$ cat src/rtl/hamming_accum_if.sv
// rtl/hamming_accum_if.sv - operand-pair input and window-result output bundle for hamming_accum
interface hamming_accum_if #(
   parameter int WIDTH = 8,
   parameter int SUM_W = 16
);
   localparam int DIST_W = $clog2(WIDTH + 1);

   logic              in_valid;
   logic [WIDTH-1:0]  a;
   logic [WIDTH-1:0]  b;
   logic              out_valid;
   logic [SUM_W-1:0]  out_sum;
   logic [DIST_W-1:0] out_max;
   logic [15:0]       out_win;

   modport master (
      output in_valid, a, b,
      input  out_valid, out_sum, out_max, out_win
   );

   modport slave (
      input  in_valid, a, b,
      output out_valid, out_sum, out_max, out_win
   );
endinterface

$ cat src/rtl/hamming_accum.sv
// rtl/hamming_accum.sv - windowed Hamming-distance accumulator; HAMMING_ACCUM_MAX_EN adds window-max tracking
module hamming_accum #(
   parameter int WIDTH  = 8,
   parameter int WINDOW = 8,
   parameter int SUM_W  = 16
) (
   input  logic          clk,
   input  logic          rst_n,
   hamming_accum_if.slave bus
);
   localparam int DIST_W = $clog2(WIDTH + 1);
   localparam int CNT_W  = $clog2(WINDOW + 1);
   localparam logic [CNT_W-1:0] LAST = CNT_W'(WINDOW - 1);
   localparam logic [SUM_W-1:0] SAT  = {SUM_W{1'b1}};

   typedef enum logic {IDLE, ACC} state_t;

   // stage 1: reduce
   logic              v1_q, v1_d;
   logic [DIST_W-1:0] d1_q, d1_d;
   logic [WIDTH-1:0]  diff;
   logic [DIST_W-1:0] pop;

   // stage 2: accumulate
   state_t            state_q, state_d;
   logic [SUM_W-1:0]  acc_q, acc_d;
   logic [CNT_W-1:0]  cnt_q, cnt_d;
   logic              done_q, done_d;
   logic [SUM_W-1:0]  done_sum_q, done_sum_d;
   logic [SUM_W-1:0]  acc_base;
   logic [SUM_W:0]    sum_ext;
   logic [SUM_W-1:0]  sum_sat;

   // stage 3: registered outputs
   logic              out_valid_q, out_valid_d;
   logic [SUM_W-1:0]  out_sum_q, out_sum_d;
   logic [15:0]       out_win_q, out_win_d;

`ifdef HAMMING_ACCUM_MAX_EN
   logic [DIST_W-1:0] mx_q, mx_d;
   logic [DIST_W-1:0] done_max_q, done_max_d;
   logic [DIST_W-1:0] out_max_q, out_max_d;
   logic [DIST_W-1:0] mx_base;
   logic [DIST_W-1:0] mx_new;
`endif

   // popcount of a^b by walking the bits; d1 holds its last value between pairs
   always_comb begin
      v1_d = bus.in_valid;
      d1_d = d1_q;
      diff = bus.a ^ bus.b;
      pop  = '0;
      for (int i = 0; i < WIDTH; i++) begin
         pop = pop + DIST_W'(diff[i]);
      end
      if (bus.in_valid) begin
         d1_d = pop;
      end
   end

   // window FSM: accumulate with saturation, emit the completed window and restart from IDLE
   always_comb begin
      state_d    = state_q;
      acc_d      = acc_q;
      cnt_d      = cnt_q;
      done_d     = 1'b0;
      done_sum_d = done_sum_q;
      acc_base   = (state_q == IDLE) ? '0 : acc_q;
      sum_ext    = {1'b0, acc_base} + (SUM_W + 1)'(d1_q);
      sum_sat    = sum_ext[SUM_W] ? SAT : sum_ext[SUM_W-1:0];
`ifdef HAMMING_ACCUM_MAX_EN
      mx_d       = mx_q;
      done_max_d = done_max_q;
      mx_base    = (state_q == IDLE) ? '0 : mx_q;
      mx_new     = (d1_q > mx_base) ? d1_q : mx_base;
`endif
      if (v1_q) begin
         if (cnt_q == LAST) begin
            done_d     = 1'b1;
            done_sum_d = sum_sat;
            acc_d      = '0;
            cnt_d      = '0;
            state_d    = IDLE;
`ifdef HAMMING_ACCUM_MAX_EN
            done_max_d = mx_new;
            mx_d       = '0;
`endif
         end else begin
            acc_d   = sum_sat;
            cnt_d   = cnt_q + CNT_W'(1);
            state_d = ACC;
`ifdef HAMMING_ACCUM_MAX_EN
            mx_d    = mx_new;
`endif
         end
      end
   end

   // output stage: one-cycle pulse, results held until the next window
   always_comb begin
      out_valid_d = done_q;
      out_sum_d   = out_sum_q;
      out_win_d   = out_win_q;
`ifdef HAMMING_ACCUM_MAX_EN
      out_max_d   = out_max_q;
`endif
      if (done_q) begin
         out_sum_d = done_sum_q;
         out_win_d = out_win_q + 16'd1;
`ifdef HAMMING_ACCUM_MAX_EN
         out_max_d = done_max_q;
`endif
      end
   end

   // state registers; reset discards any partial window and in-flight sample
   always_ff @(posedge clk) begin
      if (!rst_n) begin
         v1_q        <= 1'b0;
         d1_q        <= '0;
         state_q     <= IDLE;
         acc_q       <= '0;
         cnt_q       <= '0;
         done_q      <= 1'b0;
         done_sum_q  <= '0;
         out_valid_q <= 1'b0;
         out_sum_q   <= '0;
         out_win_q   <= '0;
`ifdef HAMMING_ACCUM_MAX_EN
         mx_q        <= '0;
         done_max_q  <= '0;
         out_max_q   <= '0;
`endif
      end else begin
         v1_q        <= v1_d;
         d1_q        <= d1_d;
         state_q     <= state_d;
         acc_q       <= acc_d;
         cnt_q       <= cnt_d;
         done_q      <= done_d;
         done_sum_q  <= done_sum_d;
         out_valid_q <= out_valid_d;
         out_sum_q   <= out_sum_d;
         out_win_q   <= out_win_d;
`ifdef HAMMING_ACCUM_MAX_EN
         mx_q        <= mx_d;
         done_max_q  <= done_max_d;
         out_max_q   <= out_max_d;
`endif
      end
   end

   assign bus.out_valid = out_valid_q;
   assign bus.out_sum   = out_sum_q;
   assign bus.out_win   = out_win_q;
`ifdef HAMMING_ACCUM_MAX_EN
   assign bus.out_max   = out_max_q;
`else
   assign bus.out_max   = '0;
`endif
endmodule

$ cat src/flat_wrapper.sv
// flat-port wrapper written by rule: the top's interface ports become plain ports
module hamming_accum_flat 
#(
   parameter int WIDTH  = 8,
   parameter int WINDOW = 8,
   parameter int SUM_W  = 16
)
  (clk, rst_n, bus_in_valid, bus_a, bus_b, bus_out_valid, bus_out_sum, bus_out_max, bus_out_win);
  hamming_accum_if #(.WIDTH(WIDTH), .SUM_W(SUM_W)) bus_i ();
  input  logic clk;
  input  logic rst_n;
  input wire logic [$bits(bus_i.in_valid)-1:0] bus_in_valid;
  input wire logic [$bits(bus_i.a)-1:0] bus_a;
  input wire logic [$bits(bus_i.b)-1:0] bus_b;
  output wire logic [$bits(bus_i.out_valid)-1:0] bus_out_valid;
  output wire logic [$bits(bus_i.out_sum)-1:0] bus_out_sum;
  output wire logic [$bits(bus_i.out_max)-1:0] bus_out_max;
  output wire logic [$bits(bus_i.out_win)-1:0] bus_out_win;
  assign bus_i.in_valid = bus_in_valid;
  assign bus_i.a = bus_a;
  assign bus_i.b = bus_b;
  assign bus_out_valid = bus_i.out_valid;
  assign bus_out_sum = bus_i.out_sum;
  assign bus_out_max = bus_i.out_max;
  assign bus_out_win = bus_i.out_win;
  hamming_accum #(.WIDTH(WIDTH), .WINDOW(WINDOW), .SUM_W(SUM_W)) u_core (.clk(clk), .rst_n(rst_n), .bus(bus_i));
endmodule
$ cat config.mk
export PLATFORM = ihp-sg13g2
export DESIGN_NAME = hamming_accum_flat
export DESIGN_NICKNAME = d
export VERILOG_FILES = /design/src/rtl/hamming_accum_if.sv /design/src/rtl/hamming_accum.sv /design/src/flat_wrapper.sv
export SDC_FILE = /design/constraint.sdc
export NUM_CORES = 1
export LEC_CHECK = 0
export BUFFER_PORTS_ARGS = -buffer_cell sg13g2_buf_2
export CAP_MARGIN = 20
export CORE_UTILIZATION = 40
export CTS_CLUSTER_DIAMETER = 100
export DETAILED_ROUTE_END_ITERATION = 8
export HOLD_SLACK_MARGIN = 0.15
export PLACE_DENSITY = 0.63
export SETUP_SLACK_MARGIN = 0.15
export SLEW_MARGIN = 20
export SYNTH_ARGS = -nofsm -noshare
export SYNTH_HDL_FRONTEND = slang
export SYNTH_SLANG_ARGS = --single-unit
$ cat constraint.sdc
create_clock -name clk -period 3.28 [get_ports clk]
set_clock_uncertainty 0.05 [all_clocks]
set_input_delay 0.164 -clock clk [delete_from_list [all_inputs] [get_ports clk]]
set_output_delay 0.164 -clock clk [all_outputs]
set_load 0.01 [all_outputs]
# ---- Word level (Yosys, flattened, before mapping)
# Index checks and enable logic that the tools add are counted.
dict set report word_totals {
  regBits 76
  output_inout_bits 37
}
dict set report op_classes {
  addsub 10
  bitwise 1
  n_eq_ne 1
  mux 6
  n_reduce_logical 2
}
# operator n
set op_table {}
lappend op_table {{2-to-1 mux 16 bit} 3}
lappend op_table {{adder 4 x 1 -> 4 bit} 6}
lappend op_table {{adder 16 x 4 -> 17 bit} 1}
lappend op_table {{adder 16 x 1 -> 16 bit, second input constant} 1}
lappend op_table {{bitwise XOR 8 bit} 1}
lappend op_table {{adder 4 x 1 -> 4 bit, second input constant} 1}
lappend op_table {{equality test 4 x 3 -> 1 bit, second input constant} 1}
lappend op_table {{2-to-1 mux 4 bit} 1}
lappend op_table {{AND reduction 2 bit} 2}
lappend op_table {{adder 1 x 1 -> 2 bit} 1}
lappend op_table {{2-to-1 mux 1 bit} 2}

# ---- Depth between registers and ports, before layout
# Gate-level depths: netlist of run 1.
dict set report depth {
  depth_word 8
  depth_mapped 10
  mapped_depth_nobuf 7
}

# ---- Worst setup path after synthesis of run 1
# OpenSTA, ideal clock, no wires.
dict set report synth_path {
  path_kind {input port to flip-flop}
  start {input bus_a[4]}
  end {register u_core.d1_q[3]}
  arrival_ns 1.356
  setup_ns 0.126
  path_stages 7
  n_path_buf 0
  required_ns 3.104
  slack_ns 1.748
  cell_sequence {xnor2_1 xnor2_1 xnor2_1 mux2_1 a221oi_1 nand4_1 a21oi_1}
}
dict set report synth_between {
  elab_chain_len 5
}
# element line_no
set synth_rtl {}
lappend synth_rtl {{start: declaration} flat_wrapper.sv:13} ;# input wire logic [$bits(bus_i.a)-1:0] bus_a;
lappend synth_rtl {{bitwise XOR 8 bit} hamming_accum.sv:51} ;# diff = bus.a ^ bus.b;
lappend synth_rtl {{adder 4 x 1 -> 4 bit (4 in series)} hamming_accum.sv:54} ;# pop = pop + DIST_W'(diff[i]);
lappend synth_rtl {{end signal: assignment} hamming_accum.sv:120} ;# d1_q <= '0;
lappend synth_rtl {{end signal: assignment} hamming_accum.sv:136} ;# d1_q <= d1_d;
lappend synth_rtl {{end: declaration} hamming_accum.sv:20} ;# logic [DIST_W-1:0] d1_q, d1_d;
# Every way passes these cells.
# A chain may end at the register's enable or synchronous reset.

# ---- Worst setup path in the final report of run 1
dict set report layout_path {
  start {register u_core.state_q}
  end {register u_core.acc_q[4]}
}
dict set report layout_between {
  elab_chain_len 4
}
# element line_no
set layout_rtl {}
lappend layout_rtl {{start: declaration} hamming_accum.sv:25} ;# state_t state_q, state_d;
lappend layout_rtl {{start signal: assignment} hamming_accum.sv:137} ;# state_q <= state_d;
lappend layout_rtl {{2-to-1 mux 16 bit} hamming_accum.sv:68} ;# acc_base = (state_q == IDLE) ? '0 : acc_q;
lappend layout_rtl {{adder 16 x 4 -> 17 bit} hamming_accum.sv:69} ;# sum_ext = {1'b0, acc_base} + (SUM_W + 1)'(d1_q);
lappend layout_rtl {{2-to-1 mux 16 bit} hamming_accum.sv:70} ;# sum_sat = sum_ext[SUM_W] ? SAT : sum_ext[SUM_W-1:0];
lappend layout_rtl {{2-to-1 mux 16 bit} hamming_accum.sv:78} ;# if (cnt_q == LAST) begin
lappend layout_rtl {{end signal: assignment} hamming_accum.sv:122} ;# acc_q <= '0;
lappend layout_rtl {{end signal: assignment} hamming_accum.sv:138} ;# acc_q <= acc_d;
lappend layout_rtl {{end: declaration} hamming_accum.sv:26} ;# logic [SUM_W-1:0] acc_q, acc_d;
# Every way passes these cells.

==> impl_results.html, run 1 <==
<table>
<tr><th>Metric</th><th>Value</th></tr>
<tr><th colspan="2">STA</th></tr>
<tr><td>Fin crit share</td><td>55.63%</td></tr>
<tr><td>Final hold violations</td><td>0</td></tr>
<tr><td>Total count of max-transition violations in the final report</td><td>0</td></tr>
<tr><td>Final critical-path required period</td><td>1.825 ns</td></tr>
<tr><td>Setup Total Neg Slack</td><td>0 ns</td></tr>
<tr><td>Smallest setup slack after layout</td><td>1.455 ns</td></tr>
<tr><td>Max-fanout violation count</td><td>1</td></tr>
<tr><td>RSZ-0062 raised after global routing</td><td>no</td></tr>
<tr><td>Highest attainable clock frequency</td><td>548.1 MHz</td></tr>
<tr><td>Count of final setup violators</td><td>0</td></tr>
<tr><td>Worst max-slew margin expressed relative to the limit</td><td>83.86%</td></tr>
<tr><td>Worst Max-Slew Pin Slew</td><td>0.4046 ns</td></tr>
<tr><th colspan="2">Logic synthesis</th></tr>
<tr><td>Ys Warns</td><td>1</td></tr>
<tr><td>Sequential fraction of the synthesis area</td><td>48.62%</td></tr>
<tr><td>Post-synthesis cell type with the largest combined area</td><td>dfrbpq_1</td></tr>
<tr><td>Total of flip-flops plus latches after synthesis</td><td>76</td></tr>
<tr><td>Mean instance size in the synthesized netlist</td><td>15.41 µm²</td></tr>
<tr><td>Post-synthesis instance area</td><td>7659 µm²</td></tr>
<tr><td>Fraction of post-synthesis cell area in the top cell type by area</td><td>48.62%</td></tr>
<tr><td>Synth Instances</td><td>497</td></tr>
<tr><td>Top post-synthesis cells by area</td><td>dfrbpq_1 (49%), a21oi_1 (5.7%), o21ai_1 (5.7%)</td></tr>
<tr><td>Count of different cell masters after synthesis</td><td>28</td></tr>
<tr><td>Top FF cell, synth</td><td>dfrbpq_1</td></tr>
<tr><th colspan="2">Setup path</th></tr>
<tr><td>Delay-heaviest family, CP</td><td>simple AND/OR/NAND/NOR gates</td></tr>
<tr><td>Crit-path slowest cell</td><td>nor3_1</td></tr>
<tr><td>Worst path max stage delay</td><td>0.25 ns</td></tr>
<tr><td>Type of origin of the critical path</td><td>register</td></tr>
<tr><td>Worst path cell trace</td><td>buf_1, nand3_1, nor2_1, nand2b_1, nor3_1, buf_1, nor3_1, o21ai_1</td></tr>
<tr><td>Category of the most critical setup path</td><td>register to register</td></tr>
<tr><td>Worst EP arrival</td><td>1.97 ns</td></tr>
<tr><td>Type of element capturing the critical path</td><td>register</td></tr>
<tr><td>Required time reported for the critical path endpoint</td><td>3.43 ns</td></tr>
<tr><td>Worst path bufs/invs</td><td>2</td></tr>
<tr><td>Critical Path Fanout Max</td><td>8</td></tr>
<tr><th colspan="2">CTS</th></tr>
<tr><td>Cell at the root of the clock tree</td><td>buf_4</td></tr>
<tr><td>Sink Count</td><td>76</td></tr>
<tr><td>Clock-pin slew of the registers on the worst-case setup and hold paths</td><td>0.03 ns</td></tr>
<tr><td>PostCTS Resize Cnt</td><td>0</td></tr>
<tr><td>Buffer levels on the longest clock path</td><td>2</td></tr>
<tr><td>Insertion delay of the later-clocked pin in the worst-skew pair</td><td>0.33 ns</td></tr>
<tr><td>Deepest level of the CTS H-tree</td><td>4</td></tr>
<tr><td>Num CTS Buffers</td><td>17</td></tr>
<tr><td>TritonCTS clock tree</td><td>done</td></tr>
<tr><th colspan="2">Routing</th></tr>
<tr><td>Number of iterations in the first detailed-routing pass</td><td>4</td></tr>
<tr><td>Wire length the detailed router placed on Metal2</td><td>6638 µm</td></tr>
<tr><td>Metal3 wire len</td><td>6012 µm</td></tr>
<tr><td>Wire length per cell after detailed routing</td><td>20.35 µm</td></tr>
<tr><td>Remaining routing DRC violations</td><td>0</td></tr>
<tr><td>Via density per instance</td><td>5.580</td></tr>
<tr><td>Overall via count from detail_route</td><td>3577</td></tr>
<tr><td>Post-detailed-routing wire length</td><td>13050 µm</td></tr>
<tr><td>Metal4 wire length</td><td>384 µm</td></tr>
<tr><td>Initial drt markers</td><td>134</td></tr>
<tr><td>Antenna-violating nets left</td><td>0</td></tr>
<tr><th colspan="2">Cells and area</th></tr>
<tr><td>Antenna cell count</td><td>0</td></tr>
<tr><td>Share of post-route cells with drive strength above 1</td><td>10.61%</td></tr>
<tr><td>Highest-count cells in the layout ignoring fill and taps</td><td>dfrbpq_1 (76), tiehi (76), nand2_1 (57)</td></tr>
<tr><td>Post-route design area</td><td>9077 µm²</td></tr>
<tr><td># fillers</td><td>1143</td></tr>
<tr><td>Layout Area Growth over Synthesis</td><td>18.53%</td></tr>
<tr><td>Final #Nets</td><td>658</td></tr>
<tr><th colspan="2">Floorplanning</th></tr>
<tr><td>Cell row count</td><td>36</td></tr>
<tr><td>Die height</td><td>173.4 µm</td></tr>
<tr><td>Die Footprint</td><td>30060 µm²</td></tr>
<tr><td>Tap cell count</td><td>0</td></tr>
<tr><td>Die Wd</td><td>173.4 µm</td></tr>
<tr><td>Top-level I/O count</td><td>56</td></tr>
<tr><td>Initial Utilization</td><td>40.85%</td></tr>
<tr><td>Std-Cell Core Area</td><td>18750 µm²</td></tr>
<tr><th colspan="2">Placed design</th></tr>
<tr><td>Post-detail-place hpwl</td><td>10170 µm</td></tr>
<tr><td>Dpl cell area</td><td>8615 µm²</td></tr>
<tr><td>Final Wtd Congestion</td><td>0.4994</td></tr>
<tr><td>Buffers added on ports</td><td>51</td></tr>
<tr><td>Setup WS pre-CTS</td><td>1.463 ns</td></tr>
<tr><th colspan="2">Global routing</th></tr>
<tr><td>Leftover overflow at the end of global routing</td><td>0</td></tr>
<tr><td>Largest net degree at the start of global routing</td><td>17</td></tr>
<tr><td>Number of antenna violations at the first check in global routing</td><td>0</td></tr>
<tr><td>Wire length of the first global-routing pass</td><td>21390 µm</td></tr>
<tr><td>Number of global-route vias before repair</td><td>3569</td></tr>
<tr><td>All-layer global routing usage</td><td>6.004%</td></tr>
<tr><th colspan="2">Pwr</th></tr>
<tr><td>Worst voltage drop across the vdd grid</td><td>0.003229 V</td></tr>
<tr><td>P_leak</td><td>0.6349 µW</td></tr>
<tr><td>Power per unit of standard cell area</td><td>224.5 nW/µm²</td></tr>
<tr><th colspan="2">Run status</th></tr>
<tr><td>Result of the run</td><td>finished with violations</td></tr>
<tr><td>Violated checks</td><td>max-fanout violations</td></tr>
<tr><th colspan="2">Flow run</th></tr>
<tr><td>Max-Cap Viols</td><td>0</td></tr>
<tr><th colspan="2">Hold path</th></tr>
<tr><td>Hold Path Class</td><td>input pin to register</td></tr>
</table>
## routing by layer
metal,GRT usage (%),vias up,share of wire [%]
Metal3,9.965,73,46
Metal4,0,2,2.9
Metal2,14.55,1547,51
Metal1,-,1955,-
Metal5,0,-,0.084
## cell families (layout without fill, tap and decap cells)
kind of cell           after synthesis  in the layout  synth area share, %
flip-flops                          76             76                48.62
buffers and inverters               47            113                4.193
AND/OR/NAND/NOR                    209            209                23.24
other                                2             80               0.1895
multiplexers                         4              4               0.9477
XOR/XNOR                            44             44                8.340
AO/OA/AOI/OAI                      115            115                14.47
## synthesized netlist by cell type, types with 13 or more instances
cell	n
o21ai_1	48
a21oi_1	48
xnor2_1	24
buf_1	28
dfrbpq_1	76
nand2_1	57
inv_1	15
nor3_1	13
nor2_1	49
nand2b_1	29
xor2_1	20
nand3_1	21
## path summary, 6_finish.rpt
check                            start  slack [ns]                     to  depth (start not counted)
hold / removal                bus_b[5]        0.22         u_core.d1_q[0]                          6
hold reg to reg   u_core.done_sum_q[9]        0.24  u_core.bus.out_sum[9]                          2
setup reg to reg        u_core.state_q        1.46        u_core.acc_q[4]                          8
setup / recovery        u_core.state_q        1.46        u_core.acc_q[4]                          8
## worst reg2reg max path: stages (launching register included)
cell and delay (ns):
dfrbpq_1 0.23, buf_1 0.19, nand3_1 0.20, nor2_1 0.18, nand2b_1 0.15, nor3_1 0.25, buf_1 0.25, nor3_1 0.10
o21ai_1 0.09
## report_power, final
part | internal [µW] | switching [µW] | total, µW
Sequential | 1270 | 11.9 | 1280
Clock | 371 | 238 | 610
Combinational | 60.5 | 84.6 | 145
## layout make-up
type,count,area (µm²),share of cell area (%)
clock buffers,17,391.9,4.317
clock inverters,4,21.77,0.2399
inverters,15,81.65,0.8995
multi-input cells,372,3600,39.66
flip-flops and latches,76,3723,41.02
tie cells,80,580.6,6.396
repair buffers,77,678.6,7.476
## what timing repair did
item	CTS	global route
setup buffers	0	0
endpoints found under the hold margin	11	0
hold buffers	3	0
## state kept, by name, indices dropped and copies added (netlist names)
| register | cells |
|---|---|
| u_core.acc_q | 16 |
| u_core.bus.out_sum | 16 |
| u_core.bus.out_valid | 1 |
| u_core.bus.out_win | 16 |
| u_core.cnt_q | 4 |
| u_core.d1_q | 4 |
| u_core.done_q | 1 |
| u_core.done_sum_q | 16 |
| u_core.state_q | 1 |
| u_core.v1_q | 1 |
## through the flow
stage               hold slack [ns]  power [µW]  utilization [%]  instances
detailed placement           0.2381        1436            45.95        617
finish                       0.2157        2038            48.42        641
floorplan                    0.2168        1407                -        575
global placement             0.2374        1432            45.95        617
global route                 0.2534        2109            48.42        641
CTS                          0.2060        2055            48.42        641
(Power assumes the default switching activity.)
==> run 2, diff against run 1 <==
clock period = 1.85 ns   (was 3.28 ns; I/O delays follow)
==> run 2 against run 1 <==
Net effect: the run still ends with max-fanout violations unresolved; via count grew 2.2%; clock power grew 77%; non-clock buffer count grew 23; largest power group unchanged.
==> impl_results.html, run 2 (synthesized netlist as in run 1, its figures left out) <==
<table>
<tr><th>Metric</th><th>Value</th></tr>
<tr><th colspan="2">Run status</th></tr>
<tr><td>Result of the run</td><td>finished with violations</td></tr>
<tr><td>Violated checks</td><td>max-fanout violations</td></tr>
<tr><th colspan="2">Global routing</th></tr>
<tr><td>Wire length of the first global-routing pass</td><td>22000 µm</td></tr>
<tr><td>All-layer global routing usage</td><td>6.212%</td></tr>
<tr><td>Largest net degree at the start of global routing</td><td>17</td></tr>
<tr><td>Number of antenna violations at the first check in global routing</td><td>0</td></tr>
<tr><td>Leftover overflow at the end of global routing</td><td>0</td></tr>
<tr><td>Number of global-route vias before repair</td><td>3685</td></tr>
<tr><th colspan="2">CTS</th></tr>
<tr><td>Clock-pin slew of the registers on the worst-case setup and hold paths</td><td>0.04 ns</td></tr>
<tr><td>Deepest level of the CTS H-tree</td><td>4</td></tr>
<tr><td>Cell at the root of the clock tree</td><td>buf_4</td></tr>
<tr><td>Buffer levels on the longest clock path</td><td>2</td></tr>
<tr><td>Sink Count</td><td>76</td></tr>
<tr><td>Num CTS Buffers</td><td>17</td></tr>
<tr><td>Insertion delay of the later-clocked pin in the worst-skew pair</td><td>0.33 ns</td></tr>
<tr><td>TritonCTS clock tree</td><td>done</td></tr>
<tr><th colspan="2">Floorplanning</th></tr>
<tr><td>Top-level I/O count</td><td>56</td></tr>
<tr><td>Tap cell count</td><td>0</td></tr>
<tr><td>Die height</td><td>173.4 µm</td></tr>
<tr><td>Initial Utilization</td><td>40.85%</td></tr>
<tr><td>Std-Cell Core Area</td><td>18750 µm²</td></tr>
<tr><td>Die Wd</td><td>173.4 µm</td></tr>
<tr><td>Cell row count</td><td>36</td></tr>
<tr><td>Die Footprint</td><td>30060 µm²</td></tr>
<tr><th colspan="2">STA</th></tr>
<tr><td>Fin crit share</td><td>90.05%</td></tr>
<tr><td>Total count of max-transition violations in the final report</td><td>0</td></tr>
<tr><td>Max-fanout violation count</td><td>1</td></tr>
<tr><td>Highest attainable clock frequency</td><td>600.3 MHz</td></tr>
<tr><td>RSZ-0062 raised after global routing</td><td>no</td></tr>
<tr><td>Final hold violations</td><td>0</td></tr>
<tr><td>Setup Total Neg Slack</td><td>0 ns</td></tr>
<tr><td>Count of final setup violators</td><td>0</td></tr>
<tr><td>Smallest setup slack after layout</td><td>0.1840 ns</td></tr>
<tr><td>Worst max-slew margin expressed relative to the limit</td><td>86.26%</td></tr>
<tr><td>Min Hold Slack</td><td>0.2019 ns</td></tr>
<tr><td>Final critical-path required period</td><td>1.666 ns</td></tr>
<tr><td>Worst Max-Slew Pin Slew</td><td>0.3445 ns</td></tr>
<tr><th colspan="2">Routing</th></tr>
<tr><td>Remaining routing DRC violations</td><td>0</td></tr>
<tr><td>Overall via count from detail_route</td><td>3655</td></tr>
<tr><td>Post-detailed-routing wire length</td><td>13400 µm</td></tr>
<tr><td>Via density per instance</td><td>5.505</td></tr>
<tr><td>Initial drt markers</td><td>185</td></tr>
<tr><td>Number of iterations in the first detailed-routing pass</td><td>4</td></tr>
<tr><td>Wire length per cell after detailed routing</td><td>20.17 µm</td></tr>
<tr><td>Antenna-violating nets left</td><td>0</td></tr>
<tr><th colspan="2">Flow run</th></tr>
<tr><td>Max-Cap Viols</td><td>0</td></tr>
<tr><th colspan="2">Pwr</th></tr>
<tr><td>Power per unit of standard cell area</td><td>392.0 nW/µm²</td></tr>
<tr><td>P_leak</td><td>0.6234 µW</td></tr>
<tr><td>Worst voltage drop across the vdd grid</td><td>0.007240 V</td></tr>
<tr><th colspan="2">Cells and area</th></tr>
<tr><td>Final #Nets</td><td>681</td></tr>
<tr><td>Highest-count cells in the layout ignoring fill and taps</td><td>dfrbpq_1 (76), tiehi (76), nand2_1 (56)</td></tr>
<tr><td>Sequential cell area in the final layout</td><td>3723 µm²</td></tr>
<tr><td># fillers</td><td>1123</td></tr>
<tr><td>Layout Area Growth over Synthesis</td><td>21.23%</td></tr>
<tr><td>Area of combinational cells with multiple inputs</td><td>3618 µm²</td></tr>
<tr><td>Share of post-route cells with drive strength above 1</td><td>10.99%</td></tr>
<tr><td>Antenna cell count</td><td>0</td></tr>
<tr><th colspan="2">Setup path</th></tr>
<tr><td>Category of the most critical setup path</td><td>input pin to register</td></tr>
<tr><td>Start point of the critical path</td><td>bus_b[5]</td></tr>
<tr><td>FF-to-FF Start</td><td>u_core.d1_q[0]</td></tr>
<tr><td>CP Capture Point</td><td>u_core.d1_q[1]</td></tr>
<tr><td>Worst EP arrival</td><td>1.83 ns</td></tr>
<tr><td>Capture instance of the worst register-to-register path</td><td>u_core.done_sum_q[9]</td></tr>
<tr><td>Type of origin of the critical path</td><td>input pin</td></tr>
<tr><td>Critical Path Fanout Max</td><td>3</td></tr>
<tr><td>Required time reported for the critical path endpoint</td><td>2.02 ns</td></tr>
<tr><td>Depth of the worst register-to-register path</td><td>9</td></tr>
<tr><td>Type of element capturing the critical path</td><td>register</td></tr>
<tr><td>Worst R2R Setup Slack</td><td>0.26 ns</td></tr>
<tr><th colspan="2">Placed design</th></tr>
<tr><td>Buffers added on ports</td><td>51</td></tr>
<tr><td>Post-detail-place hpwl</td><td>10410 µm</td></tr>
<tr><td>Final Wtd Congestion</td><td>0.4992</td></tr>
<tr><td>Setup WS pre-CTS</td><td>0.1672 ns</td></tr>
<tr><th colspan="2">Hold path</th></tr>
<tr><td>Hold Path Class</td><td>input pin to register</td></tr>
<tr><td>Number of cells traversed by the worst hold path</td><td>6</td></tr>
</table>
## run 2: cell count changes in the layout (fill, tap and decap cells not counted), sizes merged
cell,before,now
dlygate4sd3,3,5
buf,91,112
## run 2: what timing repair did
action | 4_1_cts | 5_1_grt
hold buffers | 5 | 0
hold endpoints to repair | 16 | 0
setup endpoints to repair | 0 | 12
setup buffers | 0 | 7
gates resized for setup | 0 | 4
## run 2: stage by stage
stage | power [µW] | std cells | util (%) | instance area, µm²
6_report | 3640 | 664 | 49.53 | 9284
5_1_grt | 3780 | 664 | 49.53 | 9284
4_1_cts | 3659 | 657 | 49.14 | 9212
3_5_place_dp | 2554 | 631 | 46.50 | 8716
3_3_place_gp | 2548 | 631 | 46.50 | 8716
2_1_floorplan | 2494 | 575 | - | 8225
## run 2: area by class of cell
class,instances,area share (%)
clock inverter,4,0.2345
clock buffer,17,4.221
tie,80,6.254
inverter,15,0.8794
sequential,76,40.10
multi-input combinational,372,38.97
timing repair buffer,100,9.341
## run 2: where the power goes
part           total, µW  internal [µW]  switching [µW]
clock network       1080            657             424
registers           2280           2250            23.5
logic                280            121             159
## run 2: routing by layer
metal	routed length (µm)	global-route usage, %	up-vias
Metal4	481	0	0
Metal1	-	-	1995
Metal5	0	0	-
Metal2	6837	15.57	1588
Metal3	6076	9.919	72
## run 2: worst min-delay path by stage
| stage | start | end | slack [ns] |
|---|---|---|---|
| final | bus_b[3] | u_core.d1_q[0] | 0.20 |
| after CTS | bus_b[2] | u_core.d1_q[3] | 0.19 |
| after detailed placement | u_core.done_sum_q[8] | u_core.bus.out_sum[8] | 0.24 |
| after global placement | u_core.done_sum_q[9] | u_core.done_sum_q[9] | 0.24 |
| after floorplan | u_core.bus.out_valid | bus_out_valid | 0.21 |
| after global routing | bus_b[3] | u_core.d1_q[0] | 0.26 |
## run 2: critical path, cell delays in order
cell	delay (ns)
dlygate4sd3_1	0.36
buf_2	0.08
xnor2_1	0.08
dlygate4sd3_1	0.40
a221oi_1	0.16
buf_2	0.13
xnor2_1	0.09
a21oi_1	0.07
dlygate4sd3_1	0.38
